[src/rtl/psum_acc_spad.sv]
// psum_acc_spad: partial-sum scratchpad with read, write, and pipelined
// saturating/wrapping accumulate, plus a one-entry-per-cycle clear sweep.
`default_nettype none

module psum_acc_spad #(
    parameter int DATA_W = 16,
    parameter int DEPTH  = 24,
    parameter int ADDR_W = 5,
    parameter int SAT    = 1
) (
    input  logic              clk,
    input  logic              rst_n,
    input  logic              op_valid,
    input  logic [1:0]        op,
    input  logic [ADDR_W-1:0] addr,
    input  logic [DATA_W-1:0] data_in,
    output logic              op_ready,
    output logic              rd_valid,
    output logic [DATA_W-1:0] data_out,
    input  logic              clr_start,
    output logic              clr_busy,
    output logic              err
);

    localparam logic [1:0] OP_NOP = 2'b00;
    localparam logic [1:0] OP_RD  = 2'b01;
    localparam logic [1:0] OP_WR  = 2'b10;
    localparam logic [1:0] OP_ACC = 2'b11;

    localparam logic [ADDR_W:0]   DEPTH_L = DEPTH[ADDR_W:0];
    localparam logic [ADDR_W-1:0] LAST    = DEPTH_L[ADDR_W-1:0] - 1'b1;

    typedef enum logic [0:0] {
        IDLE  = 1'b0,
        CLEAR = 1'b1
    } state_t;

    state_t            state;
    logic [ADDR_W-1:0] cnt;
    logic [DATA_W-1:0] mem [DEPTH];

    logic              s1_valid;
    logic [ADDR_W-1:0] s1_addr;
    logic [DATA_W-1:0] s1_old;
    logic [DATA_W-1:0] s1_data;

    logic              accept;
    logic              in_range;
    logic              hit;
    logic [DATA_W:0]   sum_ext;
    logic [DATA_W-1:0] s1_sum;
    logic [DATA_W-1:0] cur;

    assign op_ready = (state == IDLE) && !clr_start;
    assign clr_busy = (state == CLEAR);
    assign accept   = op_valid && op_ready;
    assign in_range = ({1'b0, addr} < DEPTH_L);
    assign hit      = s1_valid && (s1_addr == addr);

    // One extra bit catches signed overflow: the top two bits disagree.
    always_comb begin
        sum_ext = {s1_old[DATA_W-1], s1_old} + {s1_data[DATA_W-1], s1_data};
        s1_sum  = sum_ext[DATA_W-1:0];
        if ((SAT != 0) && (sum_ext[DATA_W] != sum_ext[DATA_W-1])) begin
            s1_sum = sum_ext[DATA_W] ? {1'b1, {(DATA_W-1){1'b0}}}
                                     : {1'b0, {(DATA_W-1){1'b1}}};
        end
    end

    // The in-flight sum shadows memory for the same address.
    always_comb begin
        cur = '0;
        if (in_range) begin
            cur = hit ? s1_sum : mem[addr];
        end
    end

    always_ff @(posedge clk or negedge rst_n) begin
        if (!rst_n) begin
            state    <= IDLE;
            cnt      <= '0;
            s1_valid <= 1'b0;
            s1_addr  <= '0;
            s1_old   <= '0;
            s1_data  <= '0;
            rd_valid <= 1'b0;
            data_out <= '0;
            err      <= 1'b0;
        end else begin
            rd_valid <= 1'b0;
            err      <= 1'b0;
            s1_valid <= 1'b0;
            case (state)
                IDLE: begin
                    if (clr_start) begin
                        state <= CLEAR;
                        cnt   <= '0;
                    end else if (accept) begin
                        if (op != OP_NOP) begin
                            err <= !in_range;
                        end
                        if (op == OP_RD) begin
                            rd_valid <= 1'b1;
                            data_out <= cur;
                        end
                        if ((op == OP_ACC) && in_range) begin
                            s1_valid <= 1'b1;
                            s1_addr  <= addr;
                            s1_old   <= cur;
                            s1_data  <= data_in;
                        end
                    end
                end
                CLEAR: begin
                    cnt <= cnt + 1'b1;
                    if (cnt == LAST) begin
                        state <= IDLE;
                    end
                end
                default: state <= IDLE;
            endcase
        end
    end

    // Memory is not reset; writes are gated while reset is held so an
    // aborted sweep or discarded accumulate leaves contents untouched.
    // A same-edge write is placed after the S1 retire so the write wins.
    always_ff @(posedge clk) begin
        if (rst_n) begin
            if (s1_valid) begin
                mem[s1_addr] <= s1_sum;
            end
            if (state == CLEAR) begin
                mem[cnt] <= '0;
            end else if (accept && (op == OP_WR) && in_range) begin
                mem[addr] <= data_in;
            end
        end
    end

endmodule

`default_nettype wire
[config.mk]
export PLATFORM = asap7
export DESIGN_NAME = psum_acc_spad
export DESIGN_NICKNAME = d
export VERILOG_FILES = /design/src/rtl/psum_acc_spad.sv
export SDC_FILE = /design/constraint.sdc
export NUM_CORES = 1
export LEC_CHECK = 0
export BUFFER_PORTS_ARGS = -buffer_cell BUFx2_ASAP7_75t_R
export CAP_MARGIN = 20
export CORE_MARGIN = 2.5
export CORE_UTILIZATION = 55
export CORNER = TC
export CTS_CLUSTER_DIAMETER = 50
export DETAILED_ROUTE_END_ITERATION = 16
export GPL_ROUTABILITY_DRIVEN = 0
export MAX_ROUTING_LAYER = M5
export PLACE_DENSITY = 0.83
export SYNTH_ARGS = -nofsm -noshare
export SYNTH_HDL_FRONTEND = slang
export SYNTH_SLANG_ARGS = --single-unit
[constraint.sdc]
# times in ps, capacitances in fF
create_clock -name clk -period 940 [get_ports clk]
set_clock_uncertainty 5 [all_clocks]
set_input_delay 282 -clock clk [delete_from_list [all_inputs] [get_ports clk]]
set_output_delay 282 -clock clk [all_outputs]
set_load 1 [all_outputs]
# Word level (Yosys, flattened, before mapping)
# Memories as Yosys holds them, arrays and structs flattened.
# Index checks and enable logic that the tools add are counted.
[op_classes]
n_bitwise = 2
n_div = 0
n_addsub = 2
eq_ne = 7
reduce_logical = 12
n_mul = 0
n_shift = 0
mux = 34
n_lt_le_gt_ge = 1
[ops]
columns = ["op", "count"]
rows = [
  ["2-to-1 mux 16 bit", 5],
  ["2-to-1 mux 1 bit", 25],
  ["adder 16 x 16 -> 17 bit", 1],
  ["OR reduction 16 bit", 1],
  ["2-to-1 mux 5 bit", 2],
  ["one-hot mux 5 bit (2 select lines)", 1],
  ["AND reduction 4 bit", 2],
  ["logical AND 1 bit", 6],
  ["adder 5 x 1 -> 5 bit, second input constant", 1],
  ["equality test 5 bit", 1],
  ["equality test 5 bit, second input constant", 1],
  ["less-than comparator 5 bit, second input constant", 1],
  ["equality test 2 bit, second input constant", 2],
  ["equality test 2 x 1 -> 1 bit, second input constant", 1],
  ["logical NOT 1 bit", 2],
  ["!= test 2 bit, second input constant", 1],
  ["inverter 1 bit", 2],
  ["one-hot mux 1 bit (2 select lines)", 1],
  ["nonzero test 2 bit", 1],
  ["!= test 1 bit", 1],
]
[totals]
regBits = 62
latchBits = 0
mem_count = 1
wordCells = 68
rom_bits = 0
out_inout_bits = 20
in_bits = 27
ramBits = 384
[memory_table]
columns = ["name", "words", "word_bits", "rd", "rd_clocked_by_memory_dff", "write_ports", "line_no", "source"]
rows = [
  ["mem", 24, 16, 1, 0, 2, "40", "logic [DATA_W-1:0] mem [DEPTH];"],
]

# Logic depth before layout (Yosys ltp)
# Gate-level depths: netlist (run 1).
[logic_depth]
word_depth = 11
ltp_mapped = 15
ltp_nobuf = 12

# Worst setup path before layout (run 1)
# No wires, ideal clock.
[synth_timing]
path_kind = "input port to output port"
start = "input clr_start"
end = "output op_ready"
required_time_ps = 653.0
path_buffers = 0
stages = 2
arrival_time_ps = 322.8
setup_slack_ps = 330.2
cell_sequence = "INVx1 > AND2x2"
[synth_between]
elab_chain_len = 2
[synth_rtl]
columns = ["item", "line_no", "source"]
rows = [
  ["from (decl)", "20", "input logic clr_start,"],
  ["logical NOT 1 bit", "54", "assign op_ready = (state == IDLE) && !clr_start;"],
  ["logical AND 1 bit", "54", ""],
  ["to (decl)", "17", "output logic op_ready,"],
]
# Every way passes these cells.

==> flow_summary.json, run 1 <==
{
  "hp-class": "reg2reg",
  "use_m2_pct": 27.5,
  "grt_pass1_vias": 26436,
  "grt_util_all_layers_pct": 15.9,
  "max_cap_viol_count": 0,
  "timing.hold.ws_ps": 59.2,
  "clock-sinks": 446,
  "hold_path_depth": 1,
  "grt.overflow.total": 0,
  "syn_inst": 3169,
  "dpl_cell_area_um2": 393,
  "period_needed_ps": 731,
  "slew_headroom_pct": 13.7,
  "path_clk_slew_ps": 17,
  "critPathRequiredTime_ps": 1016,
  "vias_per_cell": 9.35,
  "route.detailed.drc": 0,
  "first_pass_iters": 4,
  "tns_ps": 0,
  "synth_top_area_share_pct": 28.0,
  "cts_tree": "built",
  "clk_latency_ps": 102,
  "r2r_start": "s1_old[1]",
  "slowest_stage": "FAx1",
  "ys_top_cells_by_area": "DFFHQNx1, NAND2x1, OA211x2",
  "cts_root_buffer": "BUFx8",
  "ff2ff_setup_slack_ps": 209,
  "post-cts-setup-buffer-count": 0,
  "status": "finished clean",
  "synth_warnings": 1,
  "syn_avg_cell_area_um2": 0.126,
  "crit_top_cell": "AO21x2",
  "seq_area_frac_synth_pct": 33.9,
  "grt_start_max_net_pins": 114,
  "core.rowCount": 99,
  "gr-usage-m4_pct": 4.63,
  "synthToLayoutAreaGrowth_pct": 1.21,
  "busiest_layer": "M2",
  "grt_setup_unrepaired": "no",
  "instances_no_fill": 3298,
  "yosysTopAreaCell": "DFFHQNx1",
  "die_x_um": 32.0,
  "timing.fmax_ghz": 1.37,
  "critPathMaxFanout": 29,
  "fill_cells": 3361,
  "endpoint_kind": "flop",
  "cts_resized": 0,
  "arrival_ps": 806,
  "r2r-end": "mem[1][14]",
  "reg2reg_depth": 11,
  "cts_hold_buf": 0,
  "core_um2": 719,
  "multi_input_area_um2": 232,
  "postRouteAntennaNets": 0,
  "numCtsBuffers": 26,
  "hold_violations": 0,
  "min_delay_worst_endpoint": "data_out[15]",
  "fin_crit_sh_pct": 77.7,
  "syn_area_um2": 400,
  "ys_seq_elements": 446,
  "clockBufferDepth": 3,
  "postRouteWirelength_mm": 11.1,
  "die-area_um2": 1020,
  "ys.flop_type": "DFFHQNx1",
  "vdd_drop_max_uv": 10300,
  "vias": 30831,
  "path_cells": "OA211x2, OR5x1, AO21x2, AO21x2, NAND2x1, FAx1, AND2x2, OR4x1, AND3x1, BUFx3, AOI211x1",
  "antenna_cells": 0,
  "dpl.cell_count": 3251,
  "worstSetupStartpointType": "flop",
  "initial_utilization_pct": 55.7,
  "design_area_um2": 405,
  "power.density_nw_per_um2": 8660,
  "power_leakage_nw": 334,
  "seqCellArea_um2": 135,
  "slowest_delay_ps": 101,
  "crit_family": "simple AND/OR/NAND/NOR gates",
  "portBuffers": 46,
  "layout-drive-gt1-share_pct": 32.0,
  "first_iter_violations": 990,
  "critPathBufInv": 1,
  "htree_levels": 1,
  "wl_per_cell_um": 3.36,
  "use_m3_pct": 24.7,
  "finalNetCount": 3060,
  "drv_slew": 0,
  "ys_async_sr_fraction_pct": 13.9,
  "pin_count": 47,
  "grt_pass1_wl_mm": 16.0,
  "synthMostInstantiatedCell": "DFFHQNx1",
  "synthTopCellsByCount": "DFFHQNx1, NAND2x1, BUFx2, OA211x2, OA21x2",
  "dp_hpwl_mm": 7.19,
  "holdCritStartpoint": "data_out[15]",
  "setup-violations-final": 0,
  "die_h_um": 32.0,
  "crit_type": "reg2reg",
  "tightest_slew_ps": 276,
  "ys_types": 44
}
[worst max path at each step]
stage / startpoint / end / cells past startpoint
floorplan: clr_start / op_ready / 2
global placement: addr[3] / mem[8][10] / 8
detailed placement: addr[3] / mem[1][11] / 9
CTS: s1_old[1] / mem[1][14] / 11
global route: s1_old[1] / mem[1][14] / 11
finish: s1_old[1] / mem[1][14] / 11
[sequential cells by signal, summed over array words and instances (netlist names)]
register and flops:
clr_busy 1, cnt 5, data_out 16, err 1, mem 384, rd_valid 1
s1_addr 5, s1_data 16, s1_old 16, s1_valid 1
[layout by cell type, fill, tap and decap left out, types with 82 or more instances in the layout]
master,netlist,routed
AND3x1,149,149
NAND2x1,372,372
OR3x1,99,99
OR2x2,82,82
INVx1,179,176
OA211x2,264,264
AND2x2,151,151
AOI21x1,181,181
OA21x2,263,263
AO21x1,235,235
AOI22x1,172,172
DFFHQNx1,384,384
[stage by stage]
step                      worst slack [ps]  util (%)  power [mW]
after floorplan                        330         -        2.83
after global placement                 179      54.7        2.98
after detailed placement               170      54.7        3.01
after CTS                              229      56.3        3.46
after global routing                   202      56.3        3.57
final                                  209      56.3        3.51
[kinds of logic (layout without fill, tap and decap cells)]
kind of cell	Yosys count	after routing	share of synthesized area, %
compound gates	1266	1266	36.2
xor+xnor	28	28	1.13
fa+ha+maj	14	14	0.495
buf+inv	494	314	8.04
flops	446	446	33.9
other cells	1	62	0.0109
simple gates	920	920	20.3
[area by class of cell]
class                   count  share of cell area (%)
multi-input cells        2228                    57.4
clock inverters            13                   0.349
repair buffers             88                    1.85
flip-flops and latches    446                    33.4
inverters                 179                    1.94
well taps                 248                    1.79
tie cells                  62                   0.670
clock buffers              34                    2.55
[routing by layer]
metal	vias up	part of all wire (%)	wire length (um)
M7	-	0	0
M2	16788	31	3400
M5	0	3.5	385
M3	2992	48	5320
M4	269	18	1970
M6	0	0	0
M1	10782	-	-
[report_power, final]
group,internal [mW],switching (mW)
Sequential,1.05,0.184
Clock,0.243,0.218
Combinational,0.762,1.05
No activity file was read; power rests on OpenSTA's default activity.
==> run 2, diff against run 1 <==
--- a/config.mk
+++ b/config.mk
@@ -14,7 +14,7 @@
 export DETAILED_ROUTE_END_ITERATION = 16
 export GPL_ROUTABILITY_DRIVEN = 0
 export MAX_ROUTING_LAYER = M5
-export PLACE_DENSITY = 0.83
+export PLACE_DENSITY = 0.86
 export SYNTH_ARGS = -nofsm -noshare
 export SYNTH_HDL_FRONTEND = slang
 export SYNTH_SLANG_ARGS = --single-unit
==> constraint.sdc (replaced) <==
# times in ps, capacitances in fF
create_clock -name clk -period 665 [get_ports clk]
set_clock_uncertainty 5 [all_clocks]
set_input_delay 199.5 -clock clk [delete_from_list [all_inputs] [get_ports clk]]
set_output_delay 199.5 -clock clk [all_outputs]
set_load 1 [all_outputs]
==> run 2 against run 1 <==
  * Combinational power is 43% higher
  * Sequential power is 41% higher
  * Hold slack better by 3.8 ps
  * Die area stayed put
  * Cell count is 1.8% higher
  * Critical path depth is 2 higher
  * Global-route usage is 0.42 points lower
  * Clock power is 34% higher
==> flow_summary.json, run 2 (synthesis results as in run 1) <==
{
  "timing.fmax_ghz": 1.63,
  "cts_resized": 0,
  "postRouteAntennaNets": 0,
  "p_seq_share_pct": 35.2,
  "tightest_slew_ps": 267,
  "power_switching_mw": 2.00,
  "vias_per_cell": 9.21,
  "grt_pass1_vias": 26080,
  "critPathMaxFanout": 35,
  "grt_start_max_net_pins": 91,
  "critPathBufInv": 3,
  "max_cap_viol_count": 0,
  "critPathRequiredTime_ps": 737,
  "portBuffers": 46,
  "path_clk_slew_ps": 19,
  "synthToLayoutAreaGrowth_pct": 2.63,
  "clockBufferDepth": 3,
  "clk_latency_ps": 103,
  "slowest_delay_ps": 79,
  "htree_levels": 1,
  "setup-violations-final": 0,
  "drv_slew": 0,
  "pwr-share-comb_pct": 52.3,
  "core.rowCount": 99,
  "numCtsBuffers": 25,
  "crit_type": "reg2reg",
  "route.detailed.drc": 0,
  "cts_tree": "built",
  "path_cells": "OA211x2, OR5x1, AO21x2, AO21x2, NAND2x1, FAx1, BUFx3, NAND2x1, BUFx6f, OA21x2, BUFx3, NAND2x1, AOI22x1",
  "dp_hpwl_mm": 7.30,
  "vdd_drop_max_uv": 15100,
  "die_h_um": 32.0,
  "hp-class": "reg2reg",
  "first_pass_iters": 4,
  "antenna_cells": 0,
  "power.density_nw_per_um2": 12000,
  "slew_headroom_pct": 16.5,
  "grt_util_all_layers_pct": 15.5,
  "top_register": "mem",
  "most-common-layout-cells": "DFFHQNx1, NAND2x1, OA211x2, OA21x2, AO21x1",
  "status": "finished clean",
  "layout-drive-gt1-share_pct": 33.3,
  "largest_reg_flops": 384,
  "fin_crit_sh_pct": 92.1,
  "grt.overflow.total": 0,
  "core_um2": 719,
  "die-area_um2": 1020,
  "period_needed_ps": 613,
  "finalNetCount": 3122,
  "post-route-util_pct": 57.1,
  "grt_setup_unrepaired": "no",
  "initial_utilization_pct": 55.7,
  "tns_ps": 0,
  "vias": 30931,
  "postRouteWirelength_mm": 10.7,
  "slowest_stage": "DFFASRHQNx1",
  "crit_top_cell": "NAND2x1",
  "arrival_ps": 685,
  "hold_violations": 0,
  "power_leakage_nw": 345,
  "worstSetupStartpointType": "flop",
  "first_iter_violations": 952,
  "crit_family": "compound AO/OA/AOI/OAI gates",
  "die_x_um": 32.0,
  "p_total_mw": 4.94,
  "final_common_cell": "DFFHQNx1",
  "clkPwrFrac_pct": 12.5,
  "cts_root_buffer": "BUFx8",
  "pin_count": 47,
  "wl_per_cell_um": 3.20,
  "clock-sinks": 446,
  "p_sw_share_pct": 40.5,
  "grt_pass1_wl_mm": 15.7,
  "p_int_mw": 2.94,
  "endpoint_kind": "flop"
}
==> run 2: cell count changes in the layout (fill, tap and decap cells not counted), moves of 2 or more <==
cell and change:
BUFx24 -2, INVx5 -4, BUFx3 +53, BUFx6f +7, BUFx10 +7, BUFx4f +2, BUFx16f -2, CKINVDCx5p33 +2
==> run 2: per-layer routing <==
metal  routed length (um)  global-route usage [%]  up-vias
M4                   1930                    3.98      239
M6                      0                       -        0
M3                   5120                    23.9     3016
M7                      0                       -        -
M2                   3360                    27.6    16770
M5                    346                    2.49        0
M1                      -                       -    10906
==> run 2: through the flow <==
| step | area (um^2) | hold WS (ps) | cells | worst slack (ps) |
|---|---|---|---|---|
| floorplan | 403 | 50.2 | 3230 | 90.8 |
| global placement | 399 | 62.1 | 3312 | 31.5 |
| detailed placement | 399 | 62.7 | 3312 | 20.4 |
| CTS | 411 | 62.2 | 3357 | 12.8 |
| global route | 411 | 62.5 | 3359 | 48.1 |
| finish | 411 | 63.0 | 3359 | 52.3 |
==> run 2: path summary, 6_finish.rpt <==
check                             startpoint           end  slack, ps  cells past startpoint
worst max-delay path               s1_old[1]     mem[1][0]         52                     13
worst min-delay path            data_out[15]  data_out[15]         63                      1
worst max register to register     s1_old[1]     mem[1][0]         52                     13
worst min register to register  data_out[15]  data_out[15]         63                      1
max in group asynchronous              rst_n   s1_data[11]        465                      2
min in group asynchronous              rst_n    s1_addr[2]         95                      1
==> run 2: area by class of cell <==
type / count / area (um^2)
tie: 62 / 2.71
fill: 3496 / 308
clock inverter: 9 / 1.24
sequential: 446 / 135
inverter: 179 / 7.89
tap: 248 / 7.23
timing repair buffer: 151 / 13.8
clock buffer: 36 / 9.90
multi-input combinational: 2228 / 232
==> run 2: timing repair <==
| action | 4_1_cts | 5_1_grt |
|---|---|---|
| endpoints found under the setup margin | 0 | 20 |
| hold buffers | 0 | 0 |
| hold endpoints to repair | 0 | 0 |
| setup buffers | 0 | 2 |
==> run 2: worst register-to-register path, delay by kind of cell (launching register included) <==
kind	cells	stage delay (ps)
buf+inv	3	121
flops	1	79
fa+ha+maj	1	44
compound gates	5	228
simple gates	4	115
==> run 2: power by group through the flow <==
stage	Clock, mW	Sequential (mW)	Combinational, mW
6_report	0.618	1.74	2.58
5_1_grt	0.633	1.76	2.64
4_1_cts	0.612	1.74	2.52
3_5_place_dp	0	1.76	2.51
3_3_place_gp	0	1.76	2.49
2_1_floorplan	0	1.72	2.29
==> run 3, diff against run 2 <==
--- a/config.mk
+++ b/config.mk
@@ -14,7 +14,7 @@
 export DETAILED_ROUTE_END_ITERATION = 16
 export GPL_ROUTABILITY_DRIVEN = 0
 export MAX_ROUTING_LAYER = M5
-export PLACE_DENSITY = 0.86
+export PLACE_DENSITY = 0.76
 export SYNTH_ARGS = -nofsm -noshare
 export SYNTH_HDL_FRONTEND = slang
 export SYNTH_SLANG_ARGS = --single-unit
==> constraint.sdc (replaced) <==
# times in ps, capacitances in fF
create_clock -name clk -period 665 [get_ports clk]
set_clock_uncertainty 5 [all_clocks]
set_input_delay 33.25 -clock clk [delete_from_list [all_inputs] [get_ports clk]]
set_output_delay 33.25 -clock clk [all_outputs]
set_load 1 [all_outputs]
==> run 3 against run 2 <==
  * Critical endpoint is now mem[3][14]
  * Utilization grew 0.27 points
  * Die area unchanged
  * Flip-flop and latch count is the same
  * Sequential power about the same
  * Hold slack got worse by 59 ps
  * First-iteration DRC count down 11%
  * Critical path depth rose by 1
  * Via count increased by 2.2%
  * Routed wire length grew 6.5%
  * Critical path type unchanged
  * Design area rose by 0.47%
  * Total power is 0.86% higher
==> flow_summary.json, run 3 (synthesis results as in run 1) <==
{
  "status": "finished clean",
  "period_needed_ps": 631,
  "post-route-util_pct": 57.4,
  "pin_count": 47,
  "hold_violations": 0,
  "tightest_slew_ps": 258,
  "route.detailed.drc": 0,
  "core_um2": 719,
  "p_total_mw": 4.98,
  "crit_type": "reg2reg",
  "postRouteAntennaNets": 0,
  "vdd_drop_max_uv": 8460,
  "setup-violations-final": 0,
  "grt_start_max_net_pins": 94,
  "dpl.cell_count": 3275,
  "endpoint_kind": "flop",
  "postRouteWirelength_mm": 11.4,
  "cts_resized": 0,
  "vias": 31615,
  "grt_util_all_layers_pct": 16.6,
  "vias_per_cell": 9.33,
  "max_cap_viol_count": 0,
  "slowest_delay_ps": 79,
  "fin_crit_sh_pct": 94.9,
  "portBuffers": 46,
  "die_x_um": 32.0,
  "grt.overflow.total": 0,
  "critPathMaxFanout": 28,
  "timing.fmax_ghz": 1.58,
  "tns_ps": 0,
  "worstSetupStartpointType": "flop",
  "arrival_ps": 709,
  "largest_reg_flops": 384,
  "grt_setup_unrepaired": "no",
  "power.density_nw_per_um2": 12100,
  "final_common_cell": "DFFHQNx1",
  "drv_slew": 0,
  "first_iter_violations": 845,
  "cts_root_buffer": "BUFx8",
  "slew_headroom_pct": 19.3,
  "clock-sinks": 446,
  "crit_family": "compound AO/OA/AOI/OAI gates",
  "htree_levels": 1,
  "die-area_um2": 1020,
  "wl_per_cell_um": 3.38,
  "path_cells": "OA211x2, OR5x1, AO21x2, AO21x2, NAND2x1, FAx1, BUFx3, BUFx3, AND2x2, BUFx6f, OR4x1, AND3x1, BUFx3, AOI211x1",
  "slowest_stage": "DFFASRHQNx1",
  "hp-class": "in2reg",
  "finalNetCount": 3151,
  "numCtsBuffers": 26,
  "top_register": "mem",
  "grt_pass1_wl_mm": 16.7,
  "synthToLayoutAreaGrowth_pct": 3.10,
  "core.rowCount": 99,
  "dp_hpwl_mm": 7.42,
  "first_pass_iters": 6,
  "power_leakage_nw": 345,
  "initial_utilization_pct": 55.7,
  "clk_latency_ps": 101,
  "die_h_um": 32.0,
  "critPathBufInv": 4,
  "antenna_cells": 0,
  "path_clk_slew_ps": 19,
  "clockBufferDepth": 3,
  "cts_tree": "built",
  "crit_top_cell": "BUFx3",
  "instances_no_fill": 3390,
  "layout-drive-gt1-share_pct": 34.0,
  "grt_pass1_vias": 27585,
  "critPathRequiredTime_ps": 743,
  "most-common-layout-cells": "DFFHQNx1, NAND2x1, OA211x2, OA21x2, AO21x1"
}
[run 3: path summary, 6_finish.rpt]
path	slack (ps)	cells after the start	startpoint	endpoint
max in group asynchronous	595	5	rst_n	s1_addr[4]
min in group asynchronous	11	5	rst_n	data_out[9]
max reg2reg	34	14	s1_old[1]	mem[3][14]
min	4	5	data_in[7]	s1_data[7]
min reg2reg	56	1	data_out[15]	data_out[15]
max	34	14	s1_old[1]	mem[3][14]
[run 3: tightest hold or removal path, cell delays in order]
cell,delay [ps]
BUFx2,15
BUFx2,19
BUFx2,19
AO21x1,20
BUFx2,17
[run 3: timing repair]
item | CTS | global route
hold endpoints to repair | 73 | 0
endpoints found under the setup margin | 0 | 14
hold buffers | 65 | 0
setup buffers | 0 | 2
[run 3: per-layer routing]
| metal | up-vias | share of wire [%] | wire length, um | track usage (%) |
|---|---|---|---|---|
| M3 | 3001 | 48 | 5530 | 26.0 |
| M4 | 262 | 16 | 1870 | 4.06 |
| M7 | - | 0 | 0 | - |
| M1 | 10966 | - | - | - |
| M2 | 17386 | 32 | 3690 | 29.1 |
| M6 | 0 | 0 | 0 | - |
| M5 | 0 | 3.1 | 354 | 2.65 |
[run 3: power by group]
group / leakage, nW / switching [mW] / internal (mW) / total [mW]
Clock: 18.7 / 0.303 / 0.367 / 0.670
Combinational: 227 / 1.43 / 1.14 / 2.57
Sequential: 98.6 / 0.255 / 1.48 / 1.74
[run 3: area by class of cell]
| class | count | area, um^2 |
|---|---|---|
| fill | 3491 | 306 |
| multi-input combinational | 2228 | 232 |
| sequential | 446 | 135 |
| timing repair buffer | 179 | 14.7 |
| clock buffer | 39 | 11.3 |
| inverter | 179 | 7.87 |
| tap | 248 | 7.23 |
| tie | 62 | 2.71 |
| clock inverter | 9 | 0.787 |
[run 3: metrics by stage]
stage | cell area [um^2] | worst slack [ps] | hold WS [ps]
3_3_place_gp | 396 | 45.2 | 48.0
4_1_cts | 412 | 11.5 | 0.0575
5_1_grt | 413 | 28.1 | 0.697
6_report | 413 | 34.0 | 4.22
2_1_floorplan | 403 | 90.8 | 7.09
3_5_place_dp | 396 | 37.2 | 47.4
